[config.mk]
export PLATFORM = ihp-sg13g2
export DESIGN_NAME = quad_encoder_counter_flat
export DESIGN_NICKNAME = d
export VERILOG_FILES = /design/src/rtl/quad_encoder_counter_if.sv /design/src/rtl/quad_encoder_counter.sv /design/src/flat_wrapper.sv
export SDC_FILE = /design/constraint.sdc
export NUM_CORES = 1
export LEC_CHECK = 0
export BUFFER_PORTS_ARGS = -buffer_cell sg13g2_buf_2
export CORE_MARGIN = 24
export CORE_UTILIZATION = 36
export DETAILED_ROUTE_END_ITERATION = 8
export REMOVE_ABC_BUFFERS = 1
export SYNTH_ARGS = -nofsm -noshare
export SYNTH_HDL_FRONTEND = slang
export SYNTH_SLANG_ARGS = --single-unit
[constraint.sdc]
create_clock -name i_clk -period 1.6 [get_ports i_clk]
set_input_delay 0.16 -clock i_clk [delete_from_list [all_inputs] [get_ports i_clk]]
set_output_delay 0.16 -clock i_clk [all_outputs]
set_load 0.01 [all_outputs]
[src/rtl/quad_encoder_counter_if.sv]
// Pin-side and user-side signals of the quadrature encoder decoder.
// The decoder connects through the slave modport; whoever drives the
// encoder pins and consumes the position uses the master modport.
interface quad_encoder_counter_if #(
   parameter int COUNT_W = 8
);
   logic               i_a;
   logic               i_b;
   logic               i_btn;
   logic [1:0]         i_mode;
   logic               i_clr;
   logic [COUNT_W-1:0] o_count;
   logic               o_step;
   logic               o_dir;
   logic               o_btn_press;
   logic               o_err;

   modport master (
      output i_a, i_b, i_btn, i_mode, i_clr,
      input  o_count, o_step, o_dir, o_btn_press, o_err
   );

   modport slave (
      input  i_a, i_b, i_btn, i_mode, i_clr,
      output o_count, o_step, o_dir, o_btn_press, o_err
   );
endinterface

[src/rtl/quad_encoder_counter.sv]
// Quadrature rotary-encoder decoder with push button.
// Each pin is synchronised, debounced, then registered once more so that
// the decoder always compares two registered quadrature states. Pin-to-output
// latency is DEB_CYCLES+3 clocks.
module quad_encoder_counter #(
   parameter int          COUNT_W    = 8,
   parameter int          DEB_CYCLES = 1000,
   parameter int          SATURATE   = 0,
   parameter int unsigned MAX_COUNT  = (1 << COUNT_W) - 1
) (
   input  logic                    i_clk,
   input  logic                    i_rst_n,
   quad_encoder_counter_if.slave   bus
);
   localparam int                 DEB_W    = $clog2(DEB_CYCLES + 1);
   localparam logic [DEB_W-1:0]   DEB_LAST = DEB_W'(DEB_CYCLES - 1);
   localparam logic [COUNT_W-1:0] MAX_C    = COUNT_W'(MAX_COUNT);

   // Channel index: 0 = B, 1 = A, 2 = button
   logic [2:0]       w_raw;
   logic [2:0]       r_sync1, r_sync2, r_db;
   logic [DEB_W-1:0] r_deb_cnt [3];

   logic [1:0]         r_q, r_q_prev, r_mode;
   logic               r_btn_q, r_btn_prev;
   logic signed [3:0]  r_sub;
   logic [COUNT_W-1:0] r_count;
   logic               r_step, r_dir, r_press, r_err;

   logic [1:0]         w_change;
   logic               w_single, w_illegal, w_up, w_mode_chg, w_event;
   logic signed [3:0]  w_sub_step, w_sub_next, w_sub_d;
   logic [COUNT_W-1:0] w_count_next;

   // Gray position along the increment sequence 11 -> 10 -> 00 -> 01
   function automatic logic [1:0] gray_pos(input logic [1:0] q);
      case (q)
         2'b11:   return 2'd0;
         2'b10:   return 2'd1;
         2'b00:   return 2'd2;
         default: return 2'd3;
      endcase
   endfunction

   assign w_raw = {bus.i_btn, bus.i_a, bus.i_b};

   // Two-flop synchronisers, idle-high reset so no spurious edge after reset
   // NOTE: state is updated with <= so every flop samples pre-edge values;
   // blocking here would collapse the two synchroniser stages into one.
   always_ff @(posedge i_clk or negedge i_rst_n) begin
      if (!i_rst_n) begin
         r_sync1 <= '1;
         r_sync2 <= '1;
      end else begin
         r_sync1 <= w_raw;
         r_sync2 <= r_sync1;
      end
   end

   // Debouncers: toggle after DEB_CYCLES consecutive disagreeing samples
   // NOTE: the counter array is a handful of flops, not a RAM, so it is reset
   // like any other register.
   always_ff @(posedge i_clk or negedge i_rst_n) begin
      if (!i_rst_n) begin
         r_db <= '1;
         for (int i = 0; i < 3; i++) r_deb_cnt[i] <= '0;
      end else begin
         for (int i = 0; i < 3; i++) begin
            if (r_sync2[i] == r_db[i]) begin
               r_deb_cnt[i] <= '0;
            end else if (r_deb_cnt[i] == DEB_LAST) begin
               r_db[i]      <= ~r_db[i];
               r_deb_cnt[i] <= '0;
            end else begin
               r_deb_cnt[i] <= r_deb_cnt[i] + DEB_W'(1);
            end
         end
      end
   end

   // Register debounced levels and keep their previous values for edge detect
   always_ff @(posedge i_clk or negedge i_rst_n) begin
      if (!i_rst_n) begin
         r_q        <= 2'b11;
         r_q_prev   <= 2'b11;
         r_btn_q    <= 1'b1;
         r_btn_prev <= 1'b1;
         r_mode     <= 2'd0;
      end else begin
         r_q        <= r_db[1:0];
         r_q_prev   <= r_q;
         r_btn_q    <= r_db[2];
         r_btn_prev <= r_btn_q;
         r_mode     <= bus.i_mode;
      end
   end

   assign w_change   = r_q ^ r_q_prev;
   assign w_single   = ^w_change;
   assign w_illegal  = &w_change;
   assign w_up       = (gray_pos(r_q) == gray_pos(r_q_prev) + 2'd1);
   assign w_sub_step = w_up ? 4'sd1 : -4'sd1;
   assign w_sub_next = r_sub + w_sub_step;
   assign w_mode_chg = (bus.i_mode != r_mode);

   // Transition decode: count event and next sub-step accumulator
   // NOTE: every variable gets a default first, so no path leaves it unassigned
   // and no latch is inferred.
   always_comb begin
      w_event = 1'b0;
      w_sub_d = r_sub;
      if (w_illegal) begin
         w_sub_d = '0;
      end else if (w_single) begin
         case (r_mode)
            2'd0: begin
               w_sub_d = w_sub_next;
               if (r_q == 2'b11) begin
                  w_sub_d = '0;
                  w_event = (w_sub_next == 4'sd4) || (w_sub_next == -4'sd4);
               end
            end
            2'd1: begin
               w_sub_d = w_sub_next;
               if (r_q == 2'b11 || r_q == 2'b00) begin
                  w_sub_d = '0;
                  w_event = (w_sub_next == 4'sd2) || (w_sub_next == -4'sd2);
               end
            end
            default: begin
               w_sub_d = '0;
               w_event = 1'b1;
            end
         endcase
      end
      if (w_mode_chg) w_sub_d = '0;
   end

   // Next position: wrap or clamp to [0, MAX_COUNT]
   always_comb begin
      w_count_next = r_count;
      if (w_up) begin
         if (SATURATE != 0 && r_count >= MAX_C) w_count_next = MAX_C;
         else                                   w_count_next = r_count + COUNT_W'(1);
      end else begin
         if (SATURATE != 0 && r_count == '0)    w_count_next = '0;
         else                                   w_count_next = r_count - COUNT_W'(1);
      end
   end

   // Position, pulses and sticky error; clear overrides a same-cycle event
   always_ff @(posedge i_clk or negedge i_rst_n) begin
      if (!i_rst_n) begin
         r_count <= '0;
         r_step  <= 1'b0;
         r_dir   <= 1'b0;
         r_press <= 1'b0;
         r_err   <= 1'b0;
         r_sub   <= '0;
      end else begin
         r_step  <= 1'b0;
         r_press <= r_btn_prev & ~r_btn_q;
         if (bus.i_clr) begin
            r_count <= '0;
            r_sub   <= '0;
            r_err   <= 1'b0;
         end else begin
            r_sub <= w_sub_d;
            if (w_illegal) r_err <= 1'b1;
            if (w_event) begin
               r_step  <= 1'b1;
               r_dir   <= w_up;
               r_count <= w_count_next;
            end
         end
      end
   end

   assign bus.o_count     = r_count;
   assign bus.o_step      = r_step;
   assign bus.o_dir       = r_dir;
   assign bus.o_btn_press = r_press;
   assign bus.o_err       = r_err;
endmodule

[src/flat_wrapper.sv]
// flat-port wrapper written by rule: the top's interface ports become plain ports
module quad_encoder_counter_flat 
#(
   parameter int          COUNT_W    = 8,
   parameter int          DEB_CYCLES = 1000,
   parameter int          SATURATE   = 0,
   parameter int unsigned MAX_COUNT  = (1 << COUNT_W) - 1
)
  (i_clk, i_rst_n, bus_i_a, bus_i_b, bus_i_btn, bus_i_mode, bus_i_clr, bus_o_count, bus_o_step, bus_o_dir, bus_o_btn_press, bus_o_err);
  quad_encoder_counter_if #(.COUNT_W(COUNT_W)) bus_i ();
  input  logic i_clk;
  input  logic i_rst_n;
  input wire logic [$bits(bus_i.i_a)-1:0] bus_i_a;
  input wire logic [$bits(bus_i.i_b)-1:0] bus_i_b;
  input wire logic [$bits(bus_i.i_btn)-1:0] bus_i_btn;
  input wire logic [$bits(bus_i.i_mode)-1:0] bus_i_mode;
  input wire logic [$bits(bus_i.i_clr)-1:0] bus_i_clr;
  output wire logic [$bits(bus_i.o_count)-1:0] bus_o_count;
  output wire logic [$bits(bus_i.o_step)-1:0] bus_o_step;
  output wire logic [$bits(bus_i.o_dir)-1:0] bus_o_dir;
  output wire logic [$bits(bus_i.o_btn_press)-1:0] bus_o_btn_press;
  output wire logic [$bits(bus_i.o_err)-1:0] bus_o_err;
  assign bus_i.i_a = bus_i_a;
  assign bus_i.i_b = bus_i_b;
  assign bus_i.i_btn = bus_i_btn;
  assign bus_i.i_mode = bus_i_mode;
  assign bus_i.i_clr = bus_i_clr;
  assign bus_o_count = bus_i.o_count;
  assign bus_o_step = bus_i.o_step;
  assign bus_o_dir = bus_i.o_dir;
  assign bus_o_btn_press = bus_i.o_btn_press;
  assign bus_o_err = bus_i.o_err;
  quad_encoder_counter #(.COUNT_W(COUNT_W), .DEB_CYCLES(DEB_CYCLES), .SATURATE(SATURATE), .MAX_COUNT(MAX_COUNT)) u_core (.i_clk(i_clk), .i_rst_n(i_rst_n), .bus(bus_i));
endmodule
==> results of run 1 <==
## power by group through the flow
stage | Clock, mW | Sequential [mW] | Combinational, mW
2_1_floorplan | 0 | 2.18 | 0.0271
3_3_place_gp | 0 | 2.19 | 0.0666
3_5_place_dp | 0 | 2.19 | 0.0671
4_1_cts | 1.21 | 2.17 | 0.0769
5_1_grt | 1.28 | 2.17 | 0.0852
6_report | 1.18 | 2.17 | 0.0747
## kinds of logic after synthesis
family	share of synthesized area, %
simple gates	19.0
flops	57.9
xor+xnor	12.3
compound gates	5.62
buf+inv	3.13
mux	2.04
## state kept, by name, indices dropped and copies added, names as in the netlist
signal	count
u_core.bus.o_step	1
u_core.r_btn_prev	1
u_core.r_sync1	3
u_core.bus.o_count	8
u_core.r_mode	2
u_core.bus.o_err	1
u_core.r_deb_cnt	30
u_core.r_sub	4
u_core.r_q_prev	2
u_core.r_sync2	3
u_core.bus.o_dir	1
u_core.r_q	2
u_core.bus.o_btn_press	1
u_core.r_db	3
u_core.r_btn_q	1
## metal layers
layer | wire, microns | vias to the layer above | GRT usage [%] | part of all wire, %
Metal1 | - | 1112 | - | -
Metal5 | 0 | - | 0 | 0
Metal2 | 3750 | 907 | 8.76 | 53
Metal4 | 102 | 0 | 0 | 1.4
Metal3 | 3250 | 26 | 6.10 | 46
## layout make-up
type                       instances  share of cell area [%]
sequential                        63                    50.7
multi-input combinational        199                    34.2
timing repair buffer              48                    7.21
clock buffer                      17                    6.44
inverter                          15                    1.34
clock inverter                     1                  0.0894
## layout by cell type, fill, tap and decap left out
| cell type | n |
|---|---|
| and3_1 | 4 |
| nor3_2 | 1 |
| nand2b_1 | 5 |
| nor2b_2 | 1 |
| xnor2_1 | 27 |
| and2_1 | 2 |
| or2_1 | 3 |
| nand3_1 | 19 |
| nand3b_1 | 1 |
| buf_8 | 16 |
| nand2_1 | 19 |
| inv_1 | 16 |
| a221oi_1 | 2 |
| o21ai_1 | 12 |
| nor2_2 | 1 |
| nor2_1 | 42 |
| dlygate4sd3_1 | 6 |
| mux2_1 | 6 |
| buf_4 | 1 |
| buf_1 | 22 |
| a21o_1 | 7 |
| nor2b_1 | 4 |
| nor3_1 | 7 |
| xor2_1 | 18 |
| nand4_1 | 6 |
| nor4_1 | 2 |
| or3_1 | 2 |
| dfrbpq_1 | 63 |
| a21oi_1 | 8 |
| buf_2 | 20 |
## path summary, 6_finish.rpt
kind,depth (start not counted),slack [ns],endpoint,startpoint
worst max-delay path,7,0.15,u_core.bus.o_count[7],u_core.r_q[1]
worst min-delay path,1,0.03,u_core.r_sync1[1],i_rst_n
worst max register to register,7,0.15,u_core.bus.o_count[7],u_core.r_q[1]
worst min register to register,0,0.19,u_core.r_sync2[1],u_core.r_sync1[1]
max in group asynchronous,3,1.05,u_core.r_sub[1],i_rst_n
min in group i_clk,0,0.19,u_core.r_sync2[1],u_core.r_sync1[1]
## stage by stage
stage | setup TNS [ns] | setup WS (ns) | utilization [%] | cells
finish | 0 | 0.147 | 42.8 | 343
global route | 0 | 0.0502 | 42.8 | 343
CTS | 0 | 0.0970 | 42.6 | 340
detailed placement | 0 | 0.0993 | 39.1 | 316
global placement | 0 | 0.154 | 39.1 | 316
floorplan | -0.161 | -0.0893 | - | 277
## what timing repair did
action | 4_1_cts | 5_1_grt
hold buffers | 6 | 0
endpoints found under the setup margin | 0 | 6
resized for setup | 0 | 1
hold endpoints to repair | 7 | 0
setup buffers | 0 | 3
## worst reg2reg max path, stage by stage (launching register included)
cell and delay [ns]:
dfrbpq_1 0.27, xor2_1 0.19, buf_1 0.15, o21ai_1 0.13
or3_1 0.18, mux2_1 0.12, nor2b_1 0.11, mux2_1 0.18
==> impl_metrics.env, run 1 <==
export IMPL_synth_top_area_share_pct=57.9
export IMPL_avgRoutedWirePerCell_microns=20.7
export IMPL_numCtsBuffers=17
export IMPL_clockBufferDepth=2
export IMPL_drv_fanout=1
export IMPL_cts_root_buf="buf_4"
export IMPL_dpl_cell_area_sq_um=5560
export IMPL_dr_pass1_iters=4
export IMPL_pin_count=20
export IMPL_yosys_warnings=1
export IMPL_pwr_share_comb_pct=2.2
export IMPL_required_ns=1.81
export IMPL_critPathMaxStageDelay_ns=0.27
export IMPL_htree_levels=4
export IMPL_synth_seq_area_share_pct=57.9
export IMPL_arrival_ns=1.67
export IMPL_hp_class="input pin to async pin"
export IMPL_ir_drop_mv=3.17
export IMPL_grt_use_total_pct=3.65
export IMPL_crit_fanout=8
export IMPL_rsz0062_at_grt="no"
export IMPL_vias=2045
export IMPL_maxSlewHeadroom_pct=90.4
export IMPL_multi_input_area_sq_um=2080
export IMPL_clkTransAtPathRegs_ns=0.03
export IMPL_antenna_found_initial=0
export IMPL_crit_buf_inv=1
export IMPL_power_switching_mw=0.483
export IMPL_seqCellArea_sq_um=3090
export IMPL_clkPwrFrac_pct=34.5
export IMPL_internal_power_mw=2.94
export IMPL_fin_nets=352
export IMPL_synth_top_area_cell="dfrbpq_1"
export IMPL_worstSkewPairLatency_ns=0.33
export IMPL_power_density_nw_per_um2=562
export IMPL_synth_most_common_cell="dfrbpq_1"
export IMPL_crit_type="register to register"
export IMPL_cts_tree="built"
export IMPL_cp_start_kind="register"
export IMPL_viasPerCell=5.96
export IMPL_max_cap_violations=0
export IMPL_n_fill_cell=847
export IMPL_max_freq_mhz=688
export IMPL_ant_nets=0
export IMPL_failed_checks="fanout limit"
export IMPL_drc=0
export IMPL_grt_max_degree=17
export IMPL_tap_cells=0
export IMPL_maxSlewViolCount=0
export IMPL_syn_cell_area_sq_um=5330
export IMPL_wl_mm=7.10
export IMPL_ys_seq_elements=63
export IMPL_std_cell_rows=31
export IMPL_grt_pass1_wl_mm=12.1
export IMPL_ys_types=27
export IMPL_setup_viol=0
export IMPL_power_frac_seq_pct=63.3
export IMPL_path_cells="xor2_1 -> buf_1 -> o21ai_1 -> or3_1 -> mux2_1 -> nor2b_1 -> mux2_1"
export IMPL_hold_viol_final=0
export IMPL_drive_gt1_share_pct=11.7
export IMPL_die_area_sq_um=28800
export IMPL_antenna_cells=0
export IMPL_crit_top_cell="mux2_1"
export IMPL_synthTopCellsByCount="dfrbpq_1, nor2_1, xnor2_1"
export IMPL_core_area_sq_um=14200
export IMPL_io_buffers=19
export IMPL_syn_inst=284
export IMPL_area_delta_synth_final_pct=14.2
export IMPL_fin_crit_sh_pct=90.8
export IMPL_outcome="complete, but fails checks"
export IMPL_cp_end_kind="register"
export IMPL_grt_pass1_vias=2125
export IMPL_p_leak_nw=539
export IMPL_cpLargestDelayFamily="multiplexers"
export IMPL_finClkSkew_ns=0.00535
export IMPL_power_mw=3.42
export IMPL_die_height_microns=170
export IMPL_timing_hold_ws_ns=0.0312
export IMPL_start_util_pct=37.4
export IMPL_die_w_microns=170
export IMPL_drt_iter0_drc=73
export IMPL_syn_avg_cell_area_sq_um=18.8
export IMPL_synth_ff_type="dfrbpq_1"
export IMPL_place_gp_congestion=0.488
export IMPL_critPathSlowestCell="dfrbpq_1"
export IMPL_period_minus_slack_ns=1.45
export IMPL_ys_top_cells_by_area="dfrbpq_1, xnor2_1, nor2_1, xor2_1, nand3_1"
export IMPL_final_area_sq_um=6090
export IMPL_cts_sinks=63
export IMPL_switching_share_pct=14.1
export IMPL_grt_ovfl_total=0
export IMPL_dp_hpwl_mm=5.21
export IMPL_max_slew_worst_pin_slew_ns=0.241
Power figures use the tool's default switching activity.
==> inputs of run 2 (changes only) <==
Settings changed: CAP_MARGIN set to 0, RECOVER_POWER set to 50.
==> run 2 against run 1 <==
- the flow still finishes with violations (fanout limit)
- combinational power decreased by 1%
- critical path depth unchanged
- setup slack unchanged
- power about the same
- flip-flop and latch count unchanged
- clock skew about the same
- sequential power about the same
- register-to-register slack about the same
- wire length about the same
- critical path type unchanged
- first-iteration DRC count unchanged
- global-route usage unchanged
==> impl_metrics.env, run 2 (synthesis results as in run 1) <==
export IMPL_grt_ovfl_total=0
export IMPL_p_leak_nw=539
export IMPL_fin_nets=352
export IMPL_critPathLaunch="u_core.r_q[1]"
export IMPL_final_util_pct=42.7
export IMPL_std_cell_rows=31
export IMPL_grt_max_degree=17
export IMPL_wl_metal3_mm=3.25
export IMPL_rsz0062_at_grt="no"
export IMPL_finClkSkew_ns=0.00535
export IMPL_clockBufferDepth=2
export IMPL_max_cap_violations=0
export IMPL_die_area_sq_um=28800
export IMPL_arrival_ns=1.67
export IMPL_fin_crit_sh_pct=90.8
export IMPL_r2r_start="u_core.r_q[1]"
export IMPL_antenna_cells=0
export IMPL_grt_pass1_vias=2125
export IMPL_failed_checks="fanout limit"
export IMPL_tns_ns=0
export IMPL_cp_start_kind="register"
export IMPL_area_delta_synth_final_pct=14.1
export IMPL_cts_tree="built"
export IMPL_numCtsBuffers=17
export IMPL_max_slew_worst_pin_slew_ns=0.241
export IMPL_cts_sinks=63
export IMPL_dp_hpwl_mm=5.21
export IMPL_mostFrequentLayoutCells="dfrbpq_1, nor2_1, xnor2_1"
export IMPL_worstSkewPairLatency_ns=0.33
export IMPL_hp_class="input pin to async pin"
export IMPL_clkTransAtPathRegs_ns=0.03
export IMPL_required_ns=1.81
export IMPL_viasPerCell=5.96
export IMPL_avgRoutedWirePerCell_microns=20.7
export IMPL_grt_use_total_pct=3.65
export IMPL_pin_count=20
export IMPL_die_w_microns=170
export IMPL_cp_end_kind="register"
export IMPL_start_util_pct=37.4
export IMPL_die_height_microns=170
export IMPL_tap_cells=0
export IMPL_cts_root_buf="buf_4"
export IMPL_wl_metal4_microns=102
export IMPL_ir_drop_mv=3.17
export IMPL_largest_reg_flops=30
export IMPL_drt_iter0_drc=73
export IMPL_drc=0
export IMPL_outcome="complete, but fails checks"
export IMPL_vias=2045
export IMPL_drv_fanout=1
export IMPL_dr_pass1_iters=4
export IMPL_power_density_nw_per_um2=563
export IMPL_grt_pass1_wl_mm=12.1
export IMPL_n_fill_cell=849
export IMPL_wl_mm=7.10
export IMPL_setup_viol=0
export IMPL_ant_nets=0
export IMPL_maxSlewViolCount=0
export IMPL_max_freq_mhz=688
export IMPL_place_gp_congestion=0.488
export IMPL_period_minus_slack_ns=1.45
export IMPL_regMostFlops="u_core.r_deb_cnt"
export IMPL_core_area_sq_um=14200
export IMPL_htree_levels=4
export IMPL_hold_viol_final=0
export IMPL_mostFrequentLayoutCell="dfrbpq_1"
export IMPL_io_buffers=19
export IMPL_maxSlewHeadroom_pct=90.4
export IMPL_crit_fanout=8
export IMPL_drive_gt1_share_pct=10.8
export IMPL_wl_metal2_mm=3.75
export IMPL_antenna_found_initial=0
export IMPL_crit_type="register to register"
-- run 2: metal layers --
metal,vias to the layer above,part of all wire (%),track usage (%)
Metal1,1112,-,-
Metal2,907,53,8.76
Metal4,0,1.4,0
Metal5,-,0,0
Metal3,26,46,6.10
-- run 2: path summary, 6_finish.rpt --
| kind | to | slack (ns) | cells past startpoint |
|---|---|---|---|
| worst max-delay path | u_core.bus.o_count[7] | 0.15 | 7 |
| worst min-delay path | u_core.r_sync1[1] | 0.08 | 1 |
| worst max register to register | u_core.bus.o_count[7] | 0.15 | 7 |
| worst min register to register | u_core.r_sync2[1] | 0.19 | 0 |
| min in group i_clk | u_core.r_sync2[1] | 0.19 | 0 |
| max in group asynchronous | u_core.r_sub[1] | 1.00 | 3 |
-- run 2: area by class of cell --
type                       instances  area, sq um  area share, %
clock buffer                      17          392           6.44
sequential                        63         3090           50.7
inverter                          15         81.6           1.34
timing repair buffer              48          434           7.13
multi-input combinational        199         2080           34.2
clock inverter                     1         5.44         0.0895
-- run 2: critical path, stage by stage, from the launching register on --
cell and delay, ns:
dfrbpq_1 0.27, xor2_1 0.19, buf_1 0.15, o21ai_1 0.13, or3_1 0.18, mux2_1 0.12
nor2b_1 0.11, mux2_1 0.18
-- run 2: report_power, final --
| group | total (mW) | internal [mW] | switching, mW |
|---|---|---|---|
| clock | 1.18 | 0.753 | 0.427 |
| combinational | 0.0739 | 0.0317 | 0.0422 |
| sequential | 2.17 | 2.15 | 0.0131 |
| total | 3.42 | 2.94 | 0.483 |
-- run 2: through the flow --
stage                     hold slack, ns  instances  power, mW  instance area [sq um]  setup WS, ns
final                             0.0758        343       3.42                   6080         0.147
after global routing              0.0884        343       3.53                   6080        0.0502
after CTS                         0.0302        340       3.45                   6060        0.0970
after detailed placement           0.185        316       2.25                   5560        0.0993
after global placement             0.185        316       2.25                   5560         0.154
after floorplan                    0.184        277       2.21                   5240       -0.0893
-- run 2: what timing repair did --
action                                  4_1_cts  5_1_grt
hold buffers                                  6        0
setup buffers                                 0        3
gates resized for setup                       0        1
endpoints found under the setup margin        0        6
endpoints found under the hold margin         7        0
==> inputs of run 3 (changes only) <==
Settings changed: CORE_ASPECT_RATIO set to 0.5, GPL_ROUTABILITY_DRIVEN set to 0.
==> run 3 against run 2 <==
- the flow still finishes with violations (fanout limit)
- sequential share of layout area is 2.5 points lower
- critical path type unchanged
- largest power group unchanged
- critical path depth stayed put
- largest cell class unchanged
- clock power is 72% higher
==> impl_metrics.env, run 3 (synthesis results as in run 1) <==
export IMPL_power_switching_mw=0.597
export IMPL_pwr_share_comb_pct=1.7
export IMPL_dr_pass1_iters=4
export IMPL_cp_start_kind="register"
export IMPL_dp_hpwl_mm=5.56
export IMPL_r2r_cells=7
export IMPL_pin_count=20
export IMPL_finClkSkew_ns=0.00844
export IMPL_switching_share_pct=14.0
export IMPL_rrSetupSlack_ns=0.17
export IMPL_n_fill_cell=827
export IMPL_largest_reg_flops=30
export IMPL_r2r_start="u_core.r_q[1]"
export IMPL_hold_start="bus_i_clr"
export IMPL_drv_fanout=1
export IMPL_mostFrequentLayoutCell="dfrbpq_1"
export IMPL_crit_type="register to register"
export IMPL_grt_pass1_vias=2077
export IMPL_hold_viol_final=0
export IMPL_final_cells=340
export IMPL_grt_pass1_wl_mm=12.4
export IMPL_rsz0062_at_grt="no"
export IMPL_cp_end_kind="register"
export IMPL_clkTransAtPathRegs_ns=0.03
export IMPL_worstSkewPairLatency_ns=0.29
export IMPL_cts_sinks=63
export IMPL_outcome="complete, but fails checks"
export IMPL_drive_gt1_share_pct=10.6
export IMPL_io_buffers=19
export IMPL_arrival_ns=1.60
export IMPL_htree_levels=4
export IMPL_tap_cells=0
export IMPL_hp_class="input pin to register"
export IMPL_antenna_cells=0
export IMPL_cts_resized=0
export IMPL_ant_nets=0
export IMPL_die_height_microns=134
export IMPL_max_cap_violations=0
export IMPL_clkPwrFrac_pct=47.6
export IMPL_grt_max_degree=17
export IMPL_fin_nets=349
export IMPL_fin_crit_sh_pct=89.4
export IMPL_std_cell_rows=22
export IMPL_period_minus_slack_ns=1.43
export IMPL_grt_ovfl_total=0
export IMPL_start_util_pct=37.3
export IMPL_area_delta_synth_final_pct=20.1
export IMPL_failed_checks="fanout limit"
export IMPL_min_to="u_core.bus.o_step"
export IMPL_setup_viol=0
export IMPL_path_cells="xor2_1 -> buf_1 -> o21ai_1 -> or3_1 -> mux2_1 -> nor2b_1 -> mux2_1"
export IMPL_drc=0
export IMPL_drt_iter0_drc=118
export IMPL_regMostFlops="u_core.r_deb_cnt"
export IMPL_max_freq_mhz=699
export IMPL_cts_tree="built"
export IMPL_tns_ns=0
export IMPL_worstHoldPathCells=2
export IMPL_maxSlewViolCount=0
export IMPL_avgRoutedWirePerCell_microns=21.7
export IMPL_mostFrequentLayoutCells="dfrbpq_1, nor2_1, xnor2_1"
export IMPL_internal_power_mw=3.68
export IMPL_dpl_cell_area_sq_um=5540
export IMPL_dp_cells=313
export IMPL_die_w_microns=220
export IMPL_grt_use_total_pct=3.65
export IMPL_maxSlewHeadroom_pct=89.6
export IMPL_p_leak_nw=535
export IMPL_regToRegEndpoint="u_core.bus.o_count[7]"
export IMPL_crit_fanout=8
export IMPL_final_area_sq_um=6400
export IMPL_power_frac_seq_pct=50.7
export IMPL_power_density_nw_per_um2=668
export IMPL_numCtsBuffers=17
export IMPL_max_slew_worst_pin_slew_ns=0.261
export IMPL_die_area_sq_um=29500
export IMPL_viasPerCell=5.94
export IMPL_ir_drop_mv=4.89
export IMPL_critPathSlowestCell="dfrbpq_1"
export IMPL_required_ns=1.77
export IMPL_crit_top_cell="mux2_1"
export IMPL_vias=2021
export IMPL_wl_mm=7.38
export IMPL_antenna_found_initial=0
export IMPL_core_area_sq_um=14300
export IMPL_clockBufferDepth=2
export IMPL_critPathMaxStageDelay_ns=0.27
export IMPL_cts_root_buf="buf_8"
## run 3: cell count changes in the layout (fill, tap and decap cells not counted)
cell,previous run,this run
buf_1,25,23
buf_8,16,1
dlygate4sd3_1,6,5
buf_4,1,0
nor3_2,1,0
buf_16,0,16
nor3_1,7,8
## run 3: power groups by stage
stage | clock, mW | combinational (mW) | sequential (mW)
floorplan | 0 | 0.0271 | 2.18
global placement | 0 | 0.0650 | 2.19
detailed placement | 0 | 0.0675 | 2.19
CTS | 2.07 | 0.0760 | 2.17
global route | 2.13 | 0.0832 | 2.17
finish | 2.03 | 0.0730 | 2.17
## run 3: critical path: cells and delay by family, from the launching register on
kind            cells  cell delay [ns]
mux                 2             0.29
flops               1             0.27
simple gates        2             0.27
xor+xnor            1             0.20
buf+inv             1             0.15
compound gates      1             0.14
## run 3: stage by stage
stage / utilization (%) / worst slack (ns) / hold WS, ns / power [mW]
floorplan: - / -0.0893 / 0.184 / 2.21
global placement: 38.8 / 0.200 / 0.185 / 2.25
detailed placement: 38.8 / 0.0849 / 0.184 / 2.25
CTS: 44.6 / 0.0755 / 0.0384 / 4.31
global route: 44.8 / 0.0414 / 0.0432 / 4.39
finish: 44.8 / 0.170 / 0.0449 / 4.28
## run 3: worst max-delay path by stage
stage	startpoint	end	slack (ns)	cells after the start
floorplan	u_core.r_q[0]	u_core.bus.o_dir	-0.09	6
global placement	u_core.r_q[0]	u_core.bus.o_count[3]	0.20	7
detailed placement	u_core.r_q[0]	u_core.bus.o_count[6]	0.08	7
CTS	u_core.r_q[0]	u_core.bus.o_count[6]	0.08	7
global route	u_core.r_q[1]	u_core.bus.o_count[3]	0.04	8
finish	u_core.r_q[1]	u_core.bus.o_count[7]	0.17	7
## run 3: area by class of cell
type                       instances  area (sq um)  area share, %
inverter                          15          81.6           1.28
sequential                        63          3090           48.2
timing repair buffer              45           403           6.29
clock inverter                     1          5.44         0.0850
clock buffer                      17           749           11.7
multi-input combinational        199          2080           32.4
## run 3: routing by layer
| metal | GRT usage (%) | share of wire [%] | vias to the layer above | routed length, microns |
|---|---|---|---|---|
| Metal1 | - | - | 1106 | - |
| Metal2 | 9.83 | 60 | 897 | 4420 |
| Metal3 | 5.32 | 39 | 18 | 2910 |
| Metal4 | 0 | 0.79 | 0 | 58 |
| Metal5 | 0 | 0 | - | 0 |
## run 3: timing repair
| item | CTS | global route |
|---|---|---|
| hold buffers | 5 | 0 |
| endpoints found under the hold margin | 5 | 0 |
| setup endpoints to repair | 0 | 5 |
| setup buffers | 0 | 4 |
